--- src/rtl/writeback_stage_pkg.sv ---
// Shared types for the writeback stage: result source encoding and the
// buffered result entry layout.
package writeback_stage_pkg;

    localparam int WB_DATA_W     = 16;
    localparam int WB_ADDR_W     = 4;
    localparam int WB_FIFO_DEPTH = 2;

    typedef enum logic [1:0] {
        WB_ALU0    = 2'd0,
        WB_ALU1    = 2'd1,
        WB_COMPLEX = 2'd2,
        WB_MEMORY  = 2'd3
    } wb_source_t;

    typedef struct packed {
        logic [WB_ADDR_W-1:0] addr;
        logic [WB_DATA_W-1:0] data;
    } wb_entry_t;

endpackage

--- src/rtl/writeback_stage_if.sv ---
// Bus between issue/execution units and the writeback stage: fixed-path
// control, the two variable-latency handshakes and the register-file port.
interface writeback_stage_if #(
    parameter int DATABITWIDTH    = 16,
    parameter int REGADDRBITWIDTH = 4
);
    logic                       WritebackEnIn;
    logic [1:0]                 WriteBackSourceIn;
    logic [REGADDRBITWIDTH-1:0] RegWriteAddrIn;
    logic [DATABITWIDTH-1:0]    ALU0_Result;
    logic [DATABITWIDTH-1:0]    ALU1_Result;
    logic                       ComplexValid;
    logic                       ComplexReady;
    logic [REGADDRBITWIDTH-1:0] ComplexAddr;
    logic [DATABITWIDTH-1:0]    ComplexData;
    logic                       MemValid;
    logic                       MemReady;
    logic [REGADDRBITWIDTH-1:0] MemAddr;
    logic [DATABITWIDTH-1:0]    MemData;
    logic                       RegFileWriteEn;
    logic [REGADDRBITWIDTH-1:0] RegFileWriteAddr;
    logic [DATABITWIDTH-1:0]    RegFileWriteData;
    logic                       WritebackCongestionStall;

    modport master (
        output WritebackEnIn, WriteBackSourceIn, RegWriteAddrIn,
        output ALU0_Result, ALU1_Result,
        output ComplexValid, ComplexAddr, ComplexData,
        output MemValid, MemAddr, MemData,
        input  ComplexReady, MemReady,
        input  RegFileWriteEn, RegFileWriteAddr, RegFileWriteData,
        input  WritebackCongestionStall
    );

    modport slave (
        input  WritebackEnIn, WriteBackSourceIn, RegWriteAddrIn,
        input  ALU0_Result, ALU1_Result,
        input  ComplexValid, ComplexAddr, ComplexData,
        input  MemValid, MemAddr, MemData,
        output ComplexReady, MemReady,
        output RegFileWriteEn, RegFileWriteAddr, RegFileWriteData,
        output WritebackCongestionStall
    );
endinterface

--- src/rtl/writeback_result_fifo.sv ---
// Small power-of-two FIFO buffering one variable-latency result source.
// Callers gate push/pop with full/empty and the clock enable.
module writeback_result_fifo #(
    parameter int DEPTH = 2,
    parameter int WIDTH = 20,
    localparam int PW   = $clog2(DEPTH),
    localparam int CW   = $clog2(DEPTH) + 1
) (
    input  logic             clk,
    input  logic             i_srst,
    input  logic             i_push,
    input  logic             i_pop,
    input  logic [WIDTH-1:0] i_data,
    output logic [WIDTH-1:0] o_data,
    output logic             o_full,
    output logic             o_empty,
    output logic [CW-1:0]    o_count
);

    logic [WIDTH-1:0] r_mem [DEPTH];
    logic [PW-1:0]    r_wr_ptr;
    logic [PW-1:0]    r_rd_ptr;
    logic [CW-1:0]    r_count;

    // Pointer and occupancy bookkeeping; pointers wrap naturally at DEPTH.
    always_ff @(posedge clk) begin
        if (i_srst) begin
            r_wr_ptr <= '0;
            r_rd_ptr <= '0;
            r_count  <= '0;
        end else begin
            if (i_push) begin
                r_wr_ptr <= r_wr_ptr + 1'b1;
            end
            if (i_pop) begin
                r_rd_ptr <= r_rd_ptr + 1'b1;
            end
            case ({i_push, i_pop})
                2'b10:   r_count <= r_count + 1'b1;
                2'b01:   r_count <= r_count - 1'b1;
                default: r_count <= r_count;
            endcase
        end
    end

    // Entry storage; contents are meaningless while the count says empty.
    always_ff @(posedge clk) begin
        if (i_push) begin
            r_mem[r_wr_ptr] <= i_data;
        end
    end

    assign o_data  = r_mem[r_rd_ptr];
    assign o_full  = (r_count == CW'(DEPTH));
    assign o_empty = (r_count == '0);
    assign o_count = r_count;

endmodule

--- src/rtl/writeback_stage.sv ---
// Final pipeline stage: owns the single register-file write port, shared by
// the 1-cycle ALU path and two buffered variable-latency result sources.
module writeback_stage
    import writeback_stage_pkg::*;
#(
    parameter int DATABITWIDTH    = WB_DATA_W,
    parameter int REGADDRBITWIDTH = WB_ADDR_W,
    parameter int FIFODEPTH       = WB_FIFO_DEPTH
) (
    input logic              clk,
    input logic              clk_en,
    input logic              sync_rst,
    writeback_stage_if.slave bus
);

    localparam int ENTRYW = REGADDRBITWIDTH + DATABITWIDTH;
    localparam int CNTW   = $clog2(FIFODEPTH) + 1;

    wb_source_t                 w_src;
    logic                       r_fix_valid;
    wb_source_t                 r_fix_src;
    logic [REGADDRBITWIDTH-1:0] r_fix_addr;
    logic                       r_last_mem;

    logic [ENTRYW-1:0] w_cplx_head, w_mem_head;
    logic              w_cplx_full, w_cplx_empty, w_mem_full, w_mem_empty;
    logic [CNTW-1:0]   w_cplx_count, w_mem_count;
    logic              w_cplx_ready, w_mem_ready;
    logic              w_cplx_push, w_mem_push;
    logic              w_grant_cplx, w_grant_mem;

    logic                       w_we;
    logic [REGADDRBITWIDTH-1:0] w_waddr;
    logic [DATABITWIDTH-1:0]    w_wdata;

    assign w_src = wb_source_t'(bus.WriteBackSourceIn);

    // Readiness looks only at registered occupancy, so a same-cycle pop
    // never reopens a full FIFO.
    assign w_cplx_ready = clk_en && !w_cplx_full;
    assign w_mem_ready  = clk_en && !w_mem_full;
    assign w_cplx_push  = bus.ComplexValid && w_cplx_ready;
    assign w_mem_push   = bus.MemValid && w_mem_ready;

    // Issue-cycle control delayed one cycle to line up with the ALU results.
    always_ff @(posedge clk) begin
        if (sync_rst) begin
            r_fix_valid <= 1'b0;
            r_fix_src   <= WB_ALU0;
            r_fix_addr  <= '0;
        end else if (clk_en) begin
            r_fix_valid <= bus.WritebackEnIn && ((w_src == WB_ALU0) || (w_src == WB_ALU1));
            r_fix_src   <= w_src;
            r_fix_addr  <= bus.RegWriteAddrIn;
        end else begin
            r_fix_valid <= r_fix_valid;
            r_fix_src   <= r_fix_src;
            r_fix_addr  <= r_fix_addr;
        end
    end

    // Port arbitration: fixed path first, then round-robin between FIFOs.
    always_comb begin
        w_grant_cplx = 1'b0;
        w_grant_mem  = 1'b0;
        w_we         = 1'b0;
        w_waddr      = '0;
        w_wdata      = '0;
        if (!clk_en) begin
            w_we = 1'b0;
        end else if (r_fix_valid) begin
            w_we    = 1'b1;
            w_waddr = r_fix_addr;
            case (r_fix_src)
                WB_ALU1: w_wdata = bus.ALU1_Result;
                default: w_wdata = bus.ALU0_Result;
            endcase
        end else if (!w_cplx_empty && (w_mem_empty || r_last_mem)) begin
            w_grant_cplx = 1'b1;
            w_we         = 1'b1;
            w_waddr      = w_cplx_head[ENTRYW-1:DATABITWIDTH];
            w_wdata      = w_cplx_head[DATABITWIDTH-1:0];
        end else if (!w_mem_empty) begin
            w_grant_mem = 1'b1;
            w_we        = 1'b1;
            w_waddr     = w_mem_head[ENTRYW-1:DATABITWIDTH];
            w_wdata     = w_mem_head[DATABITWIDTH-1:0];
        end else begin
            w_we = 1'b0;
        end
    end

    // Last FIFO granted; starts at Memory so Complex wins the first tie.
    always_ff @(posedge clk) begin
        if (sync_rst) begin
            r_last_mem <= 1'b1;
        end else if (w_grant_cplx) begin
            r_last_mem <= 1'b0;
        end else if (w_grant_mem) begin
            r_last_mem <= 1'b1;
        end else begin
            r_last_mem <= r_last_mem;
        end
    end

    writeback_result_fifo #(.DEPTH(FIFODEPTH), .WIDTH(ENTRYW)) u_cplx_fifo (
        .clk     (clk),
        .i_srst  (sync_rst),
        .i_push  (w_cplx_push),
        .i_pop   (w_grant_cplx),
        .i_data  ({bus.ComplexAddr, bus.ComplexData}),
        .o_data  (w_cplx_head),
        .o_full  (w_cplx_full),
        .o_empty (w_cplx_empty),
        .o_count (w_cplx_count)
    );

    writeback_result_fifo #(.DEPTH(FIFODEPTH), .WIDTH(ENTRYW)) u_mem_fifo (
        .clk     (clk),
        .i_srst  (sync_rst),
        .i_push  (w_mem_push),
        .i_pop   (w_grant_mem),
        .i_data  ({bus.MemAddr, bus.MemData}),
        .o_data  (w_mem_head),
        .o_full  (w_mem_full),
        .o_empty (w_mem_empty),
        .o_count (w_mem_count)
    );

    assign bus.ComplexReady             = w_cplx_ready;
    assign bus.MemReady                 = w_mem_ready;
    assign bus.RegFileWriteEn           = w_we;
    assign bus.RegFileWriteAddr         = w_waddr;
    assign bus.RegFileWriteData         = w_wdata;
    assign bus.WritebackCongestionStall = (w_cplx_count == CNTW'(FIFODEPTH)) ||
                                          (w_mem_count == CNTW'(FIFODEPTH));

endmodule

--- src/flat_wrapper.sv ---
// flat-port wrapper written by rule: the top's interface ports become plain ports
module writeback_stage_flat import writeback_stage_pkg::*;
#(
    parameter int DATABITWIDTH    = WB_DATA_W,
    parameter int REGADDRBITWIDTH = WB_ADDR_W,
    parameter int FIFODEPTH       = WB_FIFO_DEPTH
)
  (clk, clk_en, sync_rst, bus_WritebackEnIn, bus_WriteBackSourceIn, bus_RegWriteAddrIn, bus_ALU0_Result, bus_ALU1_Result, bus_ComplexValid, bus_ComplexAddr, bus_ComplexData, bus_MemValid, bus_MemAddr, bus_MemData, bus_ComplexReady, bus_MemReady, bus_RegFileWriteEn, bus_RegFileWriteAddr, bus_RegFileWriteData, bus_WritebackCongestionStall);
  writeback_stage_if #(.DATABITWIDTH(DATABITWIDTH), .REGADDRBITWIDTH(REGADDRBITWIDTH)) bus_i ();
  input logic clk;
  input logic clk_en;
  input logic sync_rst;
  input wire logic [$bits(bus_i.WritebackEnIn)-1:0] bus_WritebackEnIn;
  input wire logic [$bits(bus_i.WriteBackSourceIn)-1:0] bus_WriteBackSourceIn;
  input wire logic [$bits(bus_i.RegWriteAddrIn)-1:0] bus_RegWriteAddrIn;
  input wire logic [$bits(bus_i.ALU0_Result)-1:0] bus_ALU0_Result;
  input wire logic [$bits(bus_i.ALU1_Result)-1:0] bus_ALU1_Result;
  input wire logic [$bits(bus_i.ComplexValid)-1:0] bus_ComplexValid;
  input wire logic [$bits(bus_i.ComplexAddr)-1:0] bus_ComplexAddr;
  input wire logic [$bits(bus_i.ComplexData)-1:0] bus_ComplexData;
  input wire logic [$bits(bus_i.MemValid)-1:0] bus_MemValid;
  input wire logic [$bits(bus_i.MemAddr)-1:0] bus_MemAddr;
  input wire logic [$bits(bus_i.MemData)-1:0] bus_MemData;
  output wire logic [$bits(bus_i.ComplexReady)-1:0] bus_ComplexReady;
  output wire logic [$bits(bus_i.MemReady)-1:0] bus_MemReady;
  output wire logic [$bits(bus_i.RegFileWriteEn)-1:0] bus_RegFileWriteEn;
  output wire logic [$bits(bus_i.RegFileWriteAddr)-1:0] bus_RegFileWriteAddr;
  output wire logic [$bits(bus_i.RegFileWriteData)-1:0] bus_RegFileWriteData;
  output wire logic [$bits(bus_i.WritebackCongestionStall)-1:0] bus_WritebackCongestionStall;
  assign bus_i.WritebackEnIn = bus_WritebackEnIn;
  assign bus_i.WriteBackSourceIn = bus_WriteBackSourceIn;
  assign bus_i.RegWriteAddrIn = bus_RegWriteAddrIn;
  assign bus_i.ALU0_Result = bus_ALU0_Result;
  assign bus_i.ALU1_Result = bus_ALU1_Result;
  assign bus_i.ComplexValid = bus_ComplexValid;
  assign bus_i.ComplexAddr = bus_ComplexAddr;
  assign bus_i.ComplexData = bus_ComplexData;
  assign bus_i.MemValid = bus_MemValid;
  assign bus_i.MemAddr = bus_MemAddr;
  assign bus_i.MemData = bus_MemData;
  assign bus_ComplexReady = bus_i.ComplexReady;
  assign bus_MemReady = bus_i.MemReady;
  assign bus_RegFileWriteEn = bus_i.RegFileWriteEn;
  assign bus_RegFileWriteAddr = bus_i.RegFileWriteAddr;
  assign bus_RegFileWriteData = bus_i.RegFileWriteData;
  assign bus_WritebackCongestionStall = bus_i.WritebackCongestionStall;
  writeback_stage #(.DATABITWIDTH(DATABITWIDTH), .REGADDRBITWIDTH(REGADDRBITWIDTH), .FIFODEPTH(FIFODEPTH)) u_core (.clk(clk), .clk_en(clk_en), .sync_rst(sync_rst), .bus(bus_i));
endmodule
--- config.mk ---
export PLATFORM = asap7
export DESIGN_NAME = writeback_stage_flat
export DESIGN_NICKNAME = d
export VERILOG_FILES = /design/src/rtl/writeback_stage_pkg.sv /design/src/rtl/writeback_stage_if.sv /design/src/rtl/writeback_result_fifo.sv /design/src/rtl/writeback_stage.sv /design/src/flat_wrapper.sv
export SDC_FILE = /design/constraint.sdc
export NUM_CORES = 1
export LEC_CHECK = 0
export BUFFER_PORTS_ARGS = -buffer_cell BUFx2_ASAP7_75t_R
export CAP_MARGIN = 15
export CORE_MARGIN = 1
export CORE_UTILIZATION = 40
export CORNER = TC
export CTS_BUF_LIST = BUFx8_ASAP7_75t_R
export DETAILED_ROUTE_END_ITERATION = 16
export PLACE_DENSITY = 0.65
export SYNTH_ARGS = -nofsm -noshare
export SYNTH_HDL_FRONTEND = slang
export SYNTH_SLANG_ARGS = --single-unit
--- constraint.sdc ---
# times in ps, capacitances in fF
create_clock -name clk -period 260 [get_ports clk]
set_input_delay 13 -clock clk [delete_from_list [all_inputs] [get_ports clk]]
set_output_delay 13 -clock clk [all_outputs]
set_load 1 [all_outputs]
==> impl_metrics.csv, run 1 <==
group,metric,value,unit
route,m2_length,660,µm
timing,fin_skew,3.35,ps
setup_path,r2r_cells,7,
yosys,synth_area_leaders,"DFFHQNx1 41%, AO21x1 17%, NOR2x1 15%",
floorplan,die_area,231,µm²
status,failed_checks,"setup timing",
power_and_ir_drop,p_total,2.01,mW
yosys,netlist_area,69.8,µm²
grt,grt_usage,0.0846,
yosys,async_flop_share,0,
status,run_status,"finished with violations",
yosys,synthFlopType,"DFFHQNx1",
setup_path,cp.required,247,ps
yosys,yosysTopAreaCell,"DFFHQNx1",
grt,grt_pass1_vias,5401,
finish,final_layout_size_suffix_gt1_frac,0.422,
grt,grt.overflow.total,0,
route,vias_per_cell,6.43,
finish,area_growth,31.5,%
yosys,yosysWarnings,1,
yosys,netlist.area_leader.share,0.410,
route,m4_length,124,µm
setup_path,rrSetupSlack,-0.4,ps
hold_path,min-delay-start,"bus_RegWriteAddrIn[1]",
yosys,yosysMostFrequentCell,"AO21x1",
timing,setup_slack,-43.9,ps
finish,fin_area,91.7,µm²
clock_tree,clkLatencyLatePin,56,ps
hold_path,hp-class,"in2reg",
clock_tree,cts_root_buf,"BUFx8",
setup_path,end_kind,"primary output",
timing,fmax,3290,MHz
placed_design,pre_cts_ws,7.06,ps
floorplan,ios,108,
setup_path,path_max_fanout,3,
timing,min_period,304,ps
hold_path,hold_path_depth,3,
grt,grt_pass1_wl,2.48,mm
clock_tree,clock-sinks,98,
setup_path,rr_endpoint,"u_core.u_cplx_fifo.o_count[0]",
clock_tree,cts_tree,"done",
finish,diodes,0,
route,drt_iter0_markers,144,
setup_path,r2r-start,"u_core.u_mem_fifo.o_count[1]",
timing,rsz0062_at_grt,"true",
finish,nets,858,
timing,drv_slew,0,
route,dr.pass1.iters,4,
clock_tree,htreeDepth,3,
yosys,yosys.cell_types.count,27,
setup_path,worstSetupPathType,"reg2out",
route,vias,5623,
yosys,synth_seq_cells,98,
setup_path,arrival,291,ps
hold_path,min_to,"u_core.r_fix_addr[1]",
route,ant_nets,0,
timing,setup_viol,21,
timing,hold_viol_final,0,
placed_design,io_buffers,107,
setup_path,start_kind,"flop",
yosys,synth_cells,561,
finish,fin_util,0.537,
yosys,syn_area_per_cell,0.124,µm²
floorplan,initial_core_util,0.408,
route,m3_length,805,µm
clock_tree,cts_made_buffers,9,
job,maxCapViolCount,0,
timing,period_share,1.17,
power_and_ir_drop,irDropWorstVdd,5.02,mV
yosys,synth_seq_area_share,0.410,
yosys,synth_commonest_cells,"134 x AO21x1, 121 x NOR2x1, 98 x DFFHQNx1",
route,post_drt_wl_per_cell,1.90,µm
clock_tree,path_clk_slew,19,ps
power_and_ir_drop,leakage,81.7,nW
route,routed_wl,1.67,mm
placed_design,routabilityCongestion,0.554,
floorplan,design.core.area,171,µm²
route,drcViolationCount,0,
clock_tree,clock_path_buffers,2,
timing,tightest_slew,106,ps
yosys,syn-num-nets,645,
floorplan,die-height,15.2,µm
floorplan,die_w,15.2,µm
floorplan,rows,48,
placed_design,dp_hpwl,1.19,mm
timing,slew_headroom,0.670,
grt,grt_max_degree,42,
placed_design,placed_area,79.9,µm²
power_and_ir_drop,power_density,21900,nW/µm²
## stage by stage
step	TNS, ps	cells	hold slack, ps
after floorplan	0	561	21.2
after global placement	0	753	39.6
after detailed placement	0	753	39.5
after CTS	-651	867	3.14
after global routing	-918	875	2.18
final	-702	875	4.22
## registers in the layout, summed over array words and instances, names as in the netlist, named ones only
| register | flops |
|---|---|
| u_core.u_cplx_fifo.r_mem | 40 |
| u_core.u_mem_fifo.r_mem | 40 |
| u_core.r_fix_addr | 4 |
| u_core.r_fix_src | 2 |
| u_core.u_cplx_fifo.o_count | 2 |
| u_core.u_mem_fifo.o_count | 2 |
| u_core.r_fix_valid | 1 |
| u_core.r_last_mem | 1 |
| u_core.u_cplx_fifo.r_rd_ptr | 1 |
| u_core.u_cplx_fifo.r_wr_ptr | 1 |
| u_core.u_mem_fifo.r_rd_ptr | 1 |
| u_core.u_mem_fifo.r_wr_ptr | 1 |
## cells in the final DEF (no fill, tap or decap)
cell type / synthesis / final
BUFx6f: 4 / 8
NOR2x2: 1 / 6
BUFx4: 0 / 1
DFFHQNx2: 0 / 2
NAND2x2: 2 / 3
BUFx2: 24 / 182
INVx1: 58 / 56
AOI211x1: 1 / 1
AO21x2: 1 / 1
NOR3x1: 1 / 1
BUFx8: 0 / 10
AO221x1: 8 / 8
OA211x2: 19 / 19
AO222x2: 11 / 11
AND2x6: 0 / 3
BUFx4f: 3 / 2
INVx2: 0 / 3
INVx5: 0 / 2
XNOR2x2: 7 / 7
BUFx3: 6 / 40
INVx3: 0 / 2
AOI21x1: 2 / 2
NOR2x1: 121 / 116
AND2x2: 13 / 11
OA21x2: 8 / 8
AND2x4: 2 / 4
AND4x1: 1 / 1
OR4x1: 3 / 3
AND3x1: 17 / 17
INVx4: 0 / 1
OR3x1: 3 / 3
AO22x1: 1 / 1
DFFHQNx1: 98 / 96
NAND2x1: 12 / 11
BUFx12f: 0 / 3
AO21x1: 134 / 134
## per-layer routing
layer / part of all wire / global-route usage / up-vias
M4: 0.074 / 0.0249 / 78
M2: 0.40 / 0.185 / 2954
M6: 0 / 0 / 0
M5: 0.045 / 0.0313 / 0
M3: 0.48 / 0.171 / 287
M7: 0 / 0 / -
M1: - / - / 2304
## final cells by class
class	instances	area, µm²
clock inverters	6	0.496
fillers	926	79.1
well taps	96	2.80
clock buffers	10	1.75
multi-input cells	371	36.4
repair buffers	236	19.1
flip-flops and latches	98	28.6
inverters	58	2.57
## how the worst max path moves through the flow
| stage | startpoint | end | slack, ps | depth (start not counted) |
|---|---|---|---|---|
| 3_3_place_gp | u_core.u_mem_fifo.o_count[1] | bus_RegFileWriteAddr[2] | 9 | 6 |
| 4_1_cts | u_core.u_cplx_fifo.o_count[1] | bus_RegFileWriteAddr[2] | -42 | 6 |
| 2_1_floorplan | u_core.r_last_mem | bus_RegFileWriteAddr[2] | 20 | 5 |
| 6_report | u_core.u_mem_fifo.o_count[0] | bus_RegFileWriteAddr[2] | -44 | 6 |
| 5_1_grt | flop | bus_RegFileWriteData[12] | -52 | 6 |
| 3_5_place_dp | u_core.u_mem_fifo.o_count[1] | bus_RegFileWriteAddr[2] | 7 | 6 |
## where the power goes
group	leakage [nW]	switching, mW	internal [mW]
registers	22.5	0.137	0.737
clock network	2.95	0.160	0.142
logic	56.3	0.356	0.478
total	81.7	0.653	1.36
## repair_timing
action	in CTS	in global routing
setup buffers	10	5
resized for setup	22	17
hold buffers	88	0
gates cloned	0	5
endpoints found under the hold margin	88	0
pin swaps	3	2
endpoints found under the setup margin	20	58
## critical path: stages (launching register included)
cell	delay [ps]
DFFHQNx1	70
AND2x4	31
NOR2x2	13
OA211x2	37
OR3x1	28
OA211x2	35
BUFx2	21
## kinds of logic (layout without fill, tap and decap cells)
group,count (synthesis),count (layout),share of synthesized area
flip-flops,98,98,0.410
buffers and inverters,95,310,0.0824
XOR/XNOR,7,7,0.0161
AND/OR/NAND/NOR,176,179,0.227
AO/OA/AOI/OAI,185,185,0.265
(Power assumes the default switching activity.)
==> inputs of run 2 (changes only) <==
--- a/config.mk
+++ b/config.mk
@@ -13,6 +13,9 @@
 export CTS_BUF_LIST = BUFx8_ASAP7_75t_R
 export DETAILED_ROUTE_END_ITERATION = 16
 export PLACE_DENSITY = 0.65
+export SETUP_SLACK_MARGIN = 5.0
 export SYNTH_ARGS = -nofsm -noshare
 export SYNTH_HDL_FRONTEND = slang
+export SYNTH_HIERARCHICAL = 1
+export SYNTH_MINIMUM_KEEP_SIZE = 0
 export SYNTH_SLANG_ARGS = --single-unit
==> run 2 against run 1 <==
The run still ends with setup timing unresolved; highest routed layer unchanged; register-to-register slack lost 12 ps; non-clock buffer count grew 24; final cell count grew 5.5%.
==> impl_metrics.csv, run 2 <==
group,metric,value,unit
status,run_status,"finished with violations",
status,failed_checks,"setup timing",
grt,grt_pass1_wl,2.70,mm
yosys,synth_commonest_cells,"98 x DFFHQNx1, 90 x AO21x1, 83 x NOR2x1",
yosys,netlist.area_leader.share,0.393,
setup_path,rrSetupSlack,-12,ps
timing,tns,-1220,ps
setup_path,arrival,295,ps
finish,nets,905,
floorplan,design.core.area,178,µm²
route,m4_length,127,µm
route,drcViolationCount,0,
route,dr.pass1.iters,4,
yosys,synth_seq_cells,98,
placed_design,routabilityCongestion,0.554,
timing,fin_skew,4.40,ps
timing,min_period,308,ps
grt,grt_pass1_vias,5803,
yosys,synth_cells,588,
yosys,synth_seq_area_share,0.393,
yosys,yosysWarnings,35,
yosys,netlist_area,72.7,µm²
grt,grt.overflow.total,0,
yosys,syn-num-nets,672,
finish,fin_area,100,µm²
route,m3_length,828,µm
yosys,synthFlopType,"DFFHQNx1",
setup_path,r2r_cells,11,
power_and_ir_drop,power_density,25100,nW/µm²
job,maxCapViolCount,0,
route,vias_per_cell,6.30,
route,ant_nets,0,
clock_tree,htreeDepth,3,
clock_tree,clock-sinks,98,
timing,period_share,1.18,
power_and_ir_drop,leakage,93.4,nW
finish,diodes,0,
timing,setup_viol,69,
clock_tree,clock_path_buffers,2,
finish,layout_commonest_cell,"BUFx2",
setup_path,end_kind,"primary output",
timing,fmax,3250,MHz
timing,rsz0062_at_grt,"true",
placed_design,placed_area,83.6,µm²
route,m2_length,670,µm
setup_path,rr_endpoint,"u_core/u_mem_fifo/r_mem[1][9]",
grt,grt_max_degree,41,
timing,setup_slack,-47.7,ps
setup_path,r2r-start,"u_core/u_mem_fifo/o_count[1]",
floorplan,rows,49,
grt,grt_usage,0.0868,
floorplan,die_w,15.5,µm
finish,reg_top3,"u_core/u_cplx_fifo/r_mem x40, u_core/u_mem_fifo/r_mem x40, u_core/r_fix_addr x4",
finish,num-fill-cells,947,
floorplan,die-height,15.5,µm
floorplan,die_area,240,µm²
route,drt_iter0_markers,137,
clock_tree,clkLatencyLatePin,56,ps
timing,slew_headroom,0.740,
finish,area_growth,38.1,%
yosys,yosys.cell_types.count,26,
floorplan,ios,108,
placed_design,io_buffers,107,
timing,tightest_slew,83.2,ps
yosys,yosysMostFrequentCell,"DFFHQNx1",
route,post_drt_wl_per_cell,1.84,µm
yosys,syn_area_per_cell,0.124,µm²
clock_tree,cts_tree,"done",
hold_path,min_to,"u_core/u_cplx_fifo/r_mem[1][5]",
clock_tree,path_clk_slew,21,ps
clock_tree,cts_root_buf,"BUFx8",
setup_path,start_kind,"flop",
power_and_ir_drop,irDropWorstVdd,5.85,mV
placed_design,dp_hpwl,1.21,mm
floorplan,initial_core_util,0.408,
timing,drv_slew,0,
route,routed_wl,1.70,mm
yosys,async_flop_share,0,
hold_path,hold_path_depth,3,
timing,hold_viol_final,0,
finish,final_layout_size_suffix_gt1_frac,0.542,
clock_tree,cts_made_buffers,9,
hold_path,hp-class,"in2reg",
hold_path,min-delay-start,"bus_ComplexData[5]",
yosys,yosysTopAreaCell,"DFFHQNx1",
setup_path,cp.required,247,ps
power_and_ir_drop,p_total,2.52,mW
yosys,synth_area_leaders,"DFFHQNx1 39%, AO21x1 11%, NOR2x1 10%",
route,vias,5816,
setup_path,path_max_fanout,6,
finish,final_cell_mix,"178 x BUFx2, 98 x DFFHQNx1, 90 x AO21x1",
setup_path,worstSetupPathType,"reg2out",
## run 2: changes by cell type after synthesis, moves of 7 or more
cell,before,now
NAND2x1,12,55
AO21x2,1,10
AO222x2,11,0
NOR2x1,121,83
OA21x2,8,45
OA211x2,19,30
AO21x1,134,90
BUFx6f,4,11
## run 2: area by class of cell
class / count / area, µm² / area share
clock buffers: 9 / 1.57 / 0.0157
clock inverters: 6 / 0.423 / 0.00421
inverters: 64 / 3.12 / 0.0311
multi-input cells: 388 / 40.8 / 0.406
flip-flops and latches: 98 / 28.6 / 0.285
well taps: 98 / 2.86 / 0.0285
repair buffers: 260 / 23.0 / 0.229
## run 2: worst max path at each step
stage | start | to | slack [ps] | cells after the start
floorplan | u_core/u_mem_fifo/o_count[0] | u_core/u_cplx_fifo/o_count[1] | -15 | 9
global placement | u_core/u_mem_fifo/o_count[1] | u_core/u_mem_fifo/r_mem[1][0] | -5 | 9
detailed placement | u_core/u_cplx_fifo/o_count[1] | u_core/u_cplx_fifo/r_mem[0][3] | -9 | 8
CTS | u_core/u_mem_fifo/o_count[1] | bus_RegFileWriteData[0] | -50 | 7
global route | u_core/u_mem_fifo/o_count[1] | bus_RegFileWriteData[0] | -56 | 7
finish | u_core/u_mem_fifo/o_count[1] | bus_RegFileWriteData[0] | -48 | 7
## run 2: cell families after synthesis
group                     after synthesis  synth area share
AOI/OAI and AO/OA                     194             0.271
buffers and inverters                 103            0.0911
and+or+nand+nor                       187             0.231
DFF                                    98             0.393
xor gates and xnor gates                6            0.0132
## run 2: stage by stage
step | utilization | worst slack (ps) | hold WS, ps | instances
global placement | 0.470 | -5.19 | 39.3 | 788
finish | 0.564 | -47.7 | 2.82 | 923
global route | 0.564 | -56.1 | 1.03 | 923
floorplan | - | -15.2 | 21.2 | 588
detailed placement | 0.470 | -9.43 | 39.5 | 788
CTS | 0.549 | -49.8 | 1.06 | 915
## run 2: power breakdown
part	switching (mW)	total, mW	internal (mW)
combinational	0.526	1.29	0.768
sequential	0.169	0.948	0.779
clock	0.154	0.281	0.127
## run 2: worst max-delay path: stages, from the launching register on
cell and delay, ps:
DFFHQNx1 58, AND2x4 28, INVx4 8, AOI21x1 20, BUFx3 32, AO221x2 36, OA211x2 36, BUFx3 19
## run 2: timing repair
action / 4_1_cts / 5_1_grt
pin swaps: 12 / 17
gates resized for setup: 81 / 38
cloned: 12 / 1
setup buffers: 13 / 9
endpoints found under the setup margin: 101 / 86
hold buffers: 87 / 0
hold endpoints to repair: 90 / 0
## run 2: layer usage
layer,global-route usage,part of all wire,up-vias
M1,-,-,2419
M2,0.185,0.40,3080
M3,0.179,0.49,264
M4,0.0251,0.075,53
M5,0.0325,0.041,0
M6,0,0,0
M7,0,0,-
==> inputs of run 3 (changes only) <==
--- a/config.mk
+++ b/config.mk
@@ -5,6 +5,7 @@
 export SDC_FILE = /design/constraint.sdc
 export NUM_CORES = 1
 export LEC_CHECK = 0
+export ABC_AREA = 1
 export BUFFER_PORTS_ARGS = -buffer_cell BUFx2_ASAP7_75t_R
 export CAP_MARGIN = 15
 export CORE_MARGIN = 1
@@ -12,6 +13,7 @@
 export CORNER = TC
 export CTS_BUF_LIST = BUFx8_ASAP7_75t_R
 export DETAILED_ROUTE_END_ITERATION = 16
+export GPL_TIMING_DRIVEN = 0
 export PLACE_DENSITY = 0.65
 export SETUP_SLACK_MARGIN = 5.0
 export SYNTH_ARGS = -nofsm -noshare
==> run 3 against run 2 <==
The flow still finishes with violations (setup timing); sequential share of layout area shrank 2.8 points; routed wire length grew 9.0%; clock skew is 0.58 ps lower; first-iteration DRC count is 61% lower; sequential power fell by 14%; critical path depth is 1 higher; flip-flop and latch count is the same; global-route usage grew 0.079 points; core utilization grew 1.3 points; final cell count up 12%; die area rose by 7.6%; largest power group unchanged.
==> impl_metrics.csv, run 3 <==
group,metric,value,unit
status,run_status,"finished with violations",
status,failed_checks,"setup timing",
power_and_ir_drop,irDropWorstVdd,6.06,mV
yosys,async_flop_share,0,
timing,rsz0062_at_grt,"true",
placed_design,placed_area,92.6,µm²
timing,setup_viol,66,
yosys,yosysWarnings,35,
yosys,yosysTopAreaCell,"DFFHQNx1",
route,dr.pass1.iters,4,
grt,grt.overflow.total,0,
route,routed_wl,1.85,mm
floorplan,design.core.area,193,µm²
grt,grt_pass1_wl,2.92,mm
yosys,synth_area_leaders,"DFFHQNx1 36%, NOR2x1 10%, AO21x1 9.3%",
yosys,syn_area_per_cell,0.117,µm²
route,post_drt_wl_per_cell,1.79,µm
timing,min_period,297,ps
finish,diodes,0,
setup_path,r2r_cells,10,
placed_design,pre_cts_ws,-32.7,ps
power_and_ir_drop,power_density,18200,nW/µm²
floorplan,die-height,16.1,µm
timing,drv_slew,0,
route,vias,6256,
finish,fin_util,0.577,
setup_path,path_max_fanout,7,
setup_path,cp.required,247,ps
route,vias_per_cell,6.06,
clock_tree,clock-sinks,98,
clock_tree,cts_root_buf,"BUFx8",
finish,area_growth,40.6,%
yosys,syn-num-nets,757,
timing,tightest_slew,67.0,ps
yosys,yosys.cell_types.count,25,
finish,final_layout_size_suffix_gt1_frac,0.464,
setup_path,arrival,284,ps
setup_path,rrSetupSlack,-27,ps
grt,grt_usage,0.0876,
clock_tree,clkLatencyLatePin,55,ps
grt,grt_pass1_vias,6072,
floorplan,ios,108,
route,drt_iter0_markers,54,
floorplan,rows,51,
finish,fin_area,111,µm²
yosys,netlist_area,79.0,µm²
clock_tree,cts_tree,"done",
floorplan,initial_core_util,0.410,
clock_tree,clock_path_buffers,2,
timing,setup_slack,-37.0,ps
power_and_ir_drop,p_total,2.02,mW
finish,reg_top3,"u_core/u_cplx_fifo/r_mem x40, u_core/u_mem_fifo/r_mem x40, u_core/r_fix_addr x4",
hold_path,hp-class,"in2reg",
timing,period_share,1.14,
placed_design,routabilityCongestion,0.569,
timing,fmax,3370,MHz
yosys,synth_commonest_cells,"107 x INVx1, 98 x DFFHQNx1, 91 x NOR2x1",
yosys,synth_cells,673,
hold_path,hold_path_depth,3,
clock_tree,path_clk_slew,20,ps
timing,fin_skew,3.82,ps
yosys,synth_seq_cells,98,
route,drcViolationCount,0,
timing,slew_headroom,0.791,
yosys,synth_seq_area_share,0.362,
job,maxCapViolCount,0,
floorplan,die_w,16.1,µm
route,ant_nets,0,
power_and_ir_drop,leakage,106,nW
setup_path,end_kind,"primary output",
setup_path,worstSetupPathType,"reg2out",
finish,final_cell_mix,"186 x BUFx2, 104 x INVx1, 98 x DFFHQNx1",
grt,grt_max_degree,17,
finish,num-fill-cells,998,
finish,nets,1010,
yosys,netlist.area_leader.share,0.362,
placed_design,dp_hpwl,1.39,mm
yosys,yosysMostFrequentCell,"INVx1",
placed_design,io_buffers,107,
setup_path,start_kind,"flop",
floorplan,die_area,258,µm²
yosys,synthFlopType,"DFFHQNx1",
finish,layout_commonest_cell,"BUFx2",
timing,hold_viol_final,0,
clock_tree,htreeDepth,3,
clock_tree,cts_made_buffers,9,
-- run 3: cell count changes in the layout (fill, tap and decap cells not counted), moves of 10 or more --
cell,change
NAND2x1,-25
AO221x1,-14
OAI21x1,+42
INVx1,+50
NAND2x2,+35
AOI21x1,+62
AND3x1,-15
NOR2x2,-28
BUFx12f,+11
AO21x2,-10
NOR2x1,+31
OA211x2,-25
-- run 3: layout make-up --
cell class / instances / area, µm² / share of cell area
repair buffers: 244 / 21.3 / 0.192
well taps: 102 / 2.97 / 0.0268
clock buffers: 10 / 1.75 / 0.0157
clock inverters: 6 / 0.714 / 0.00643
multi-input cells: 420 / 44.9 / 0.404
plain buffers: 41 / 5.73 / 0.0516
inverters: 112 / 5.21 / 0.0468
flip-flops and latches: 98 / 28.6 / 0.257
-- run 3: report_power, final --
group | switching (mW) | internal, mW
Sequential | 0.137 | 0.677
Combinational | 0.399 | 0.502
Clock | 0.164 | 0.142
Total | 0.700 | 1.32
-- run 3: through the flow --
step / hold slack [ps] / std cells / TNS, ps
3_5_place_dp: 39.6 / 882 / -1498
2_1_floorplan: 21.2 / 673 / -458
6_report: 4.40 / 1033 / -1242
5_1_grt: 1.70 / 1033 / -1784
3_3_place_gp: 39.4 / 882 / -1298
4_1_cts: 2.18 / 1022 / -1425
-- run 3: path summary, 6_finish.rpt --
check | start | end
worst max-delay path | u_core/u_mem_fifo/o_count[1] | bus_RegFileWriteData[14]
worst min-delay path | clk_en | u_core/r_fix_src[0]
worst max register to register | u_core/u_mem_fifo/o_count[1] | u_core/u_cplx_fifo/o_count[1]
worst min register to register | u_core/u_mem_fifo/r_rd_ptr | flop
-- run 3: worst max-delay path: stages, from the launching register on --
cell	delay (ps)
DFFHQNx1	60
AND2x4	26
INVx4	7
AOI21x1	33
BUFx6f	31
AOI21x1	11
NAND2x1	22
AOI21x1	14
BUFx3	22
-- run 3: what timing repair did --
action | 4_1_cts | 5_1_grt
resized for setup | 87 | 64
setup buffers | 25 | 14
gates cloned | 10 | 3
pin swaps | 14 | 22
hold endpoints to repair | 92 | 0
hold buffers | 89 | 0
endpoints found under the setup margin | 111 | 112
-- run 3: kinds of logic after synthesis --
family,after synthesis,share of synthesized area
buffers and inverters,155,0.122
and+or+nand+nor,179,0.198
AOI/OAI and AO/OA,239,0.314
xor gates and xnor gates,2,0.00406
DFF,98,0.362
-- run 3: per-layer routing --
metal	wire length [µm]	up-vias	track usage	part of all wire
M4	112	63	0.0198	0.061
M6	0	0	0	0
M1	-	2627	-	-
M5	67	0	0.0287	0.036
M3	887	263	0.175	0.48
M2	779	3303	0.203	0.42
M7	0	-	0	0
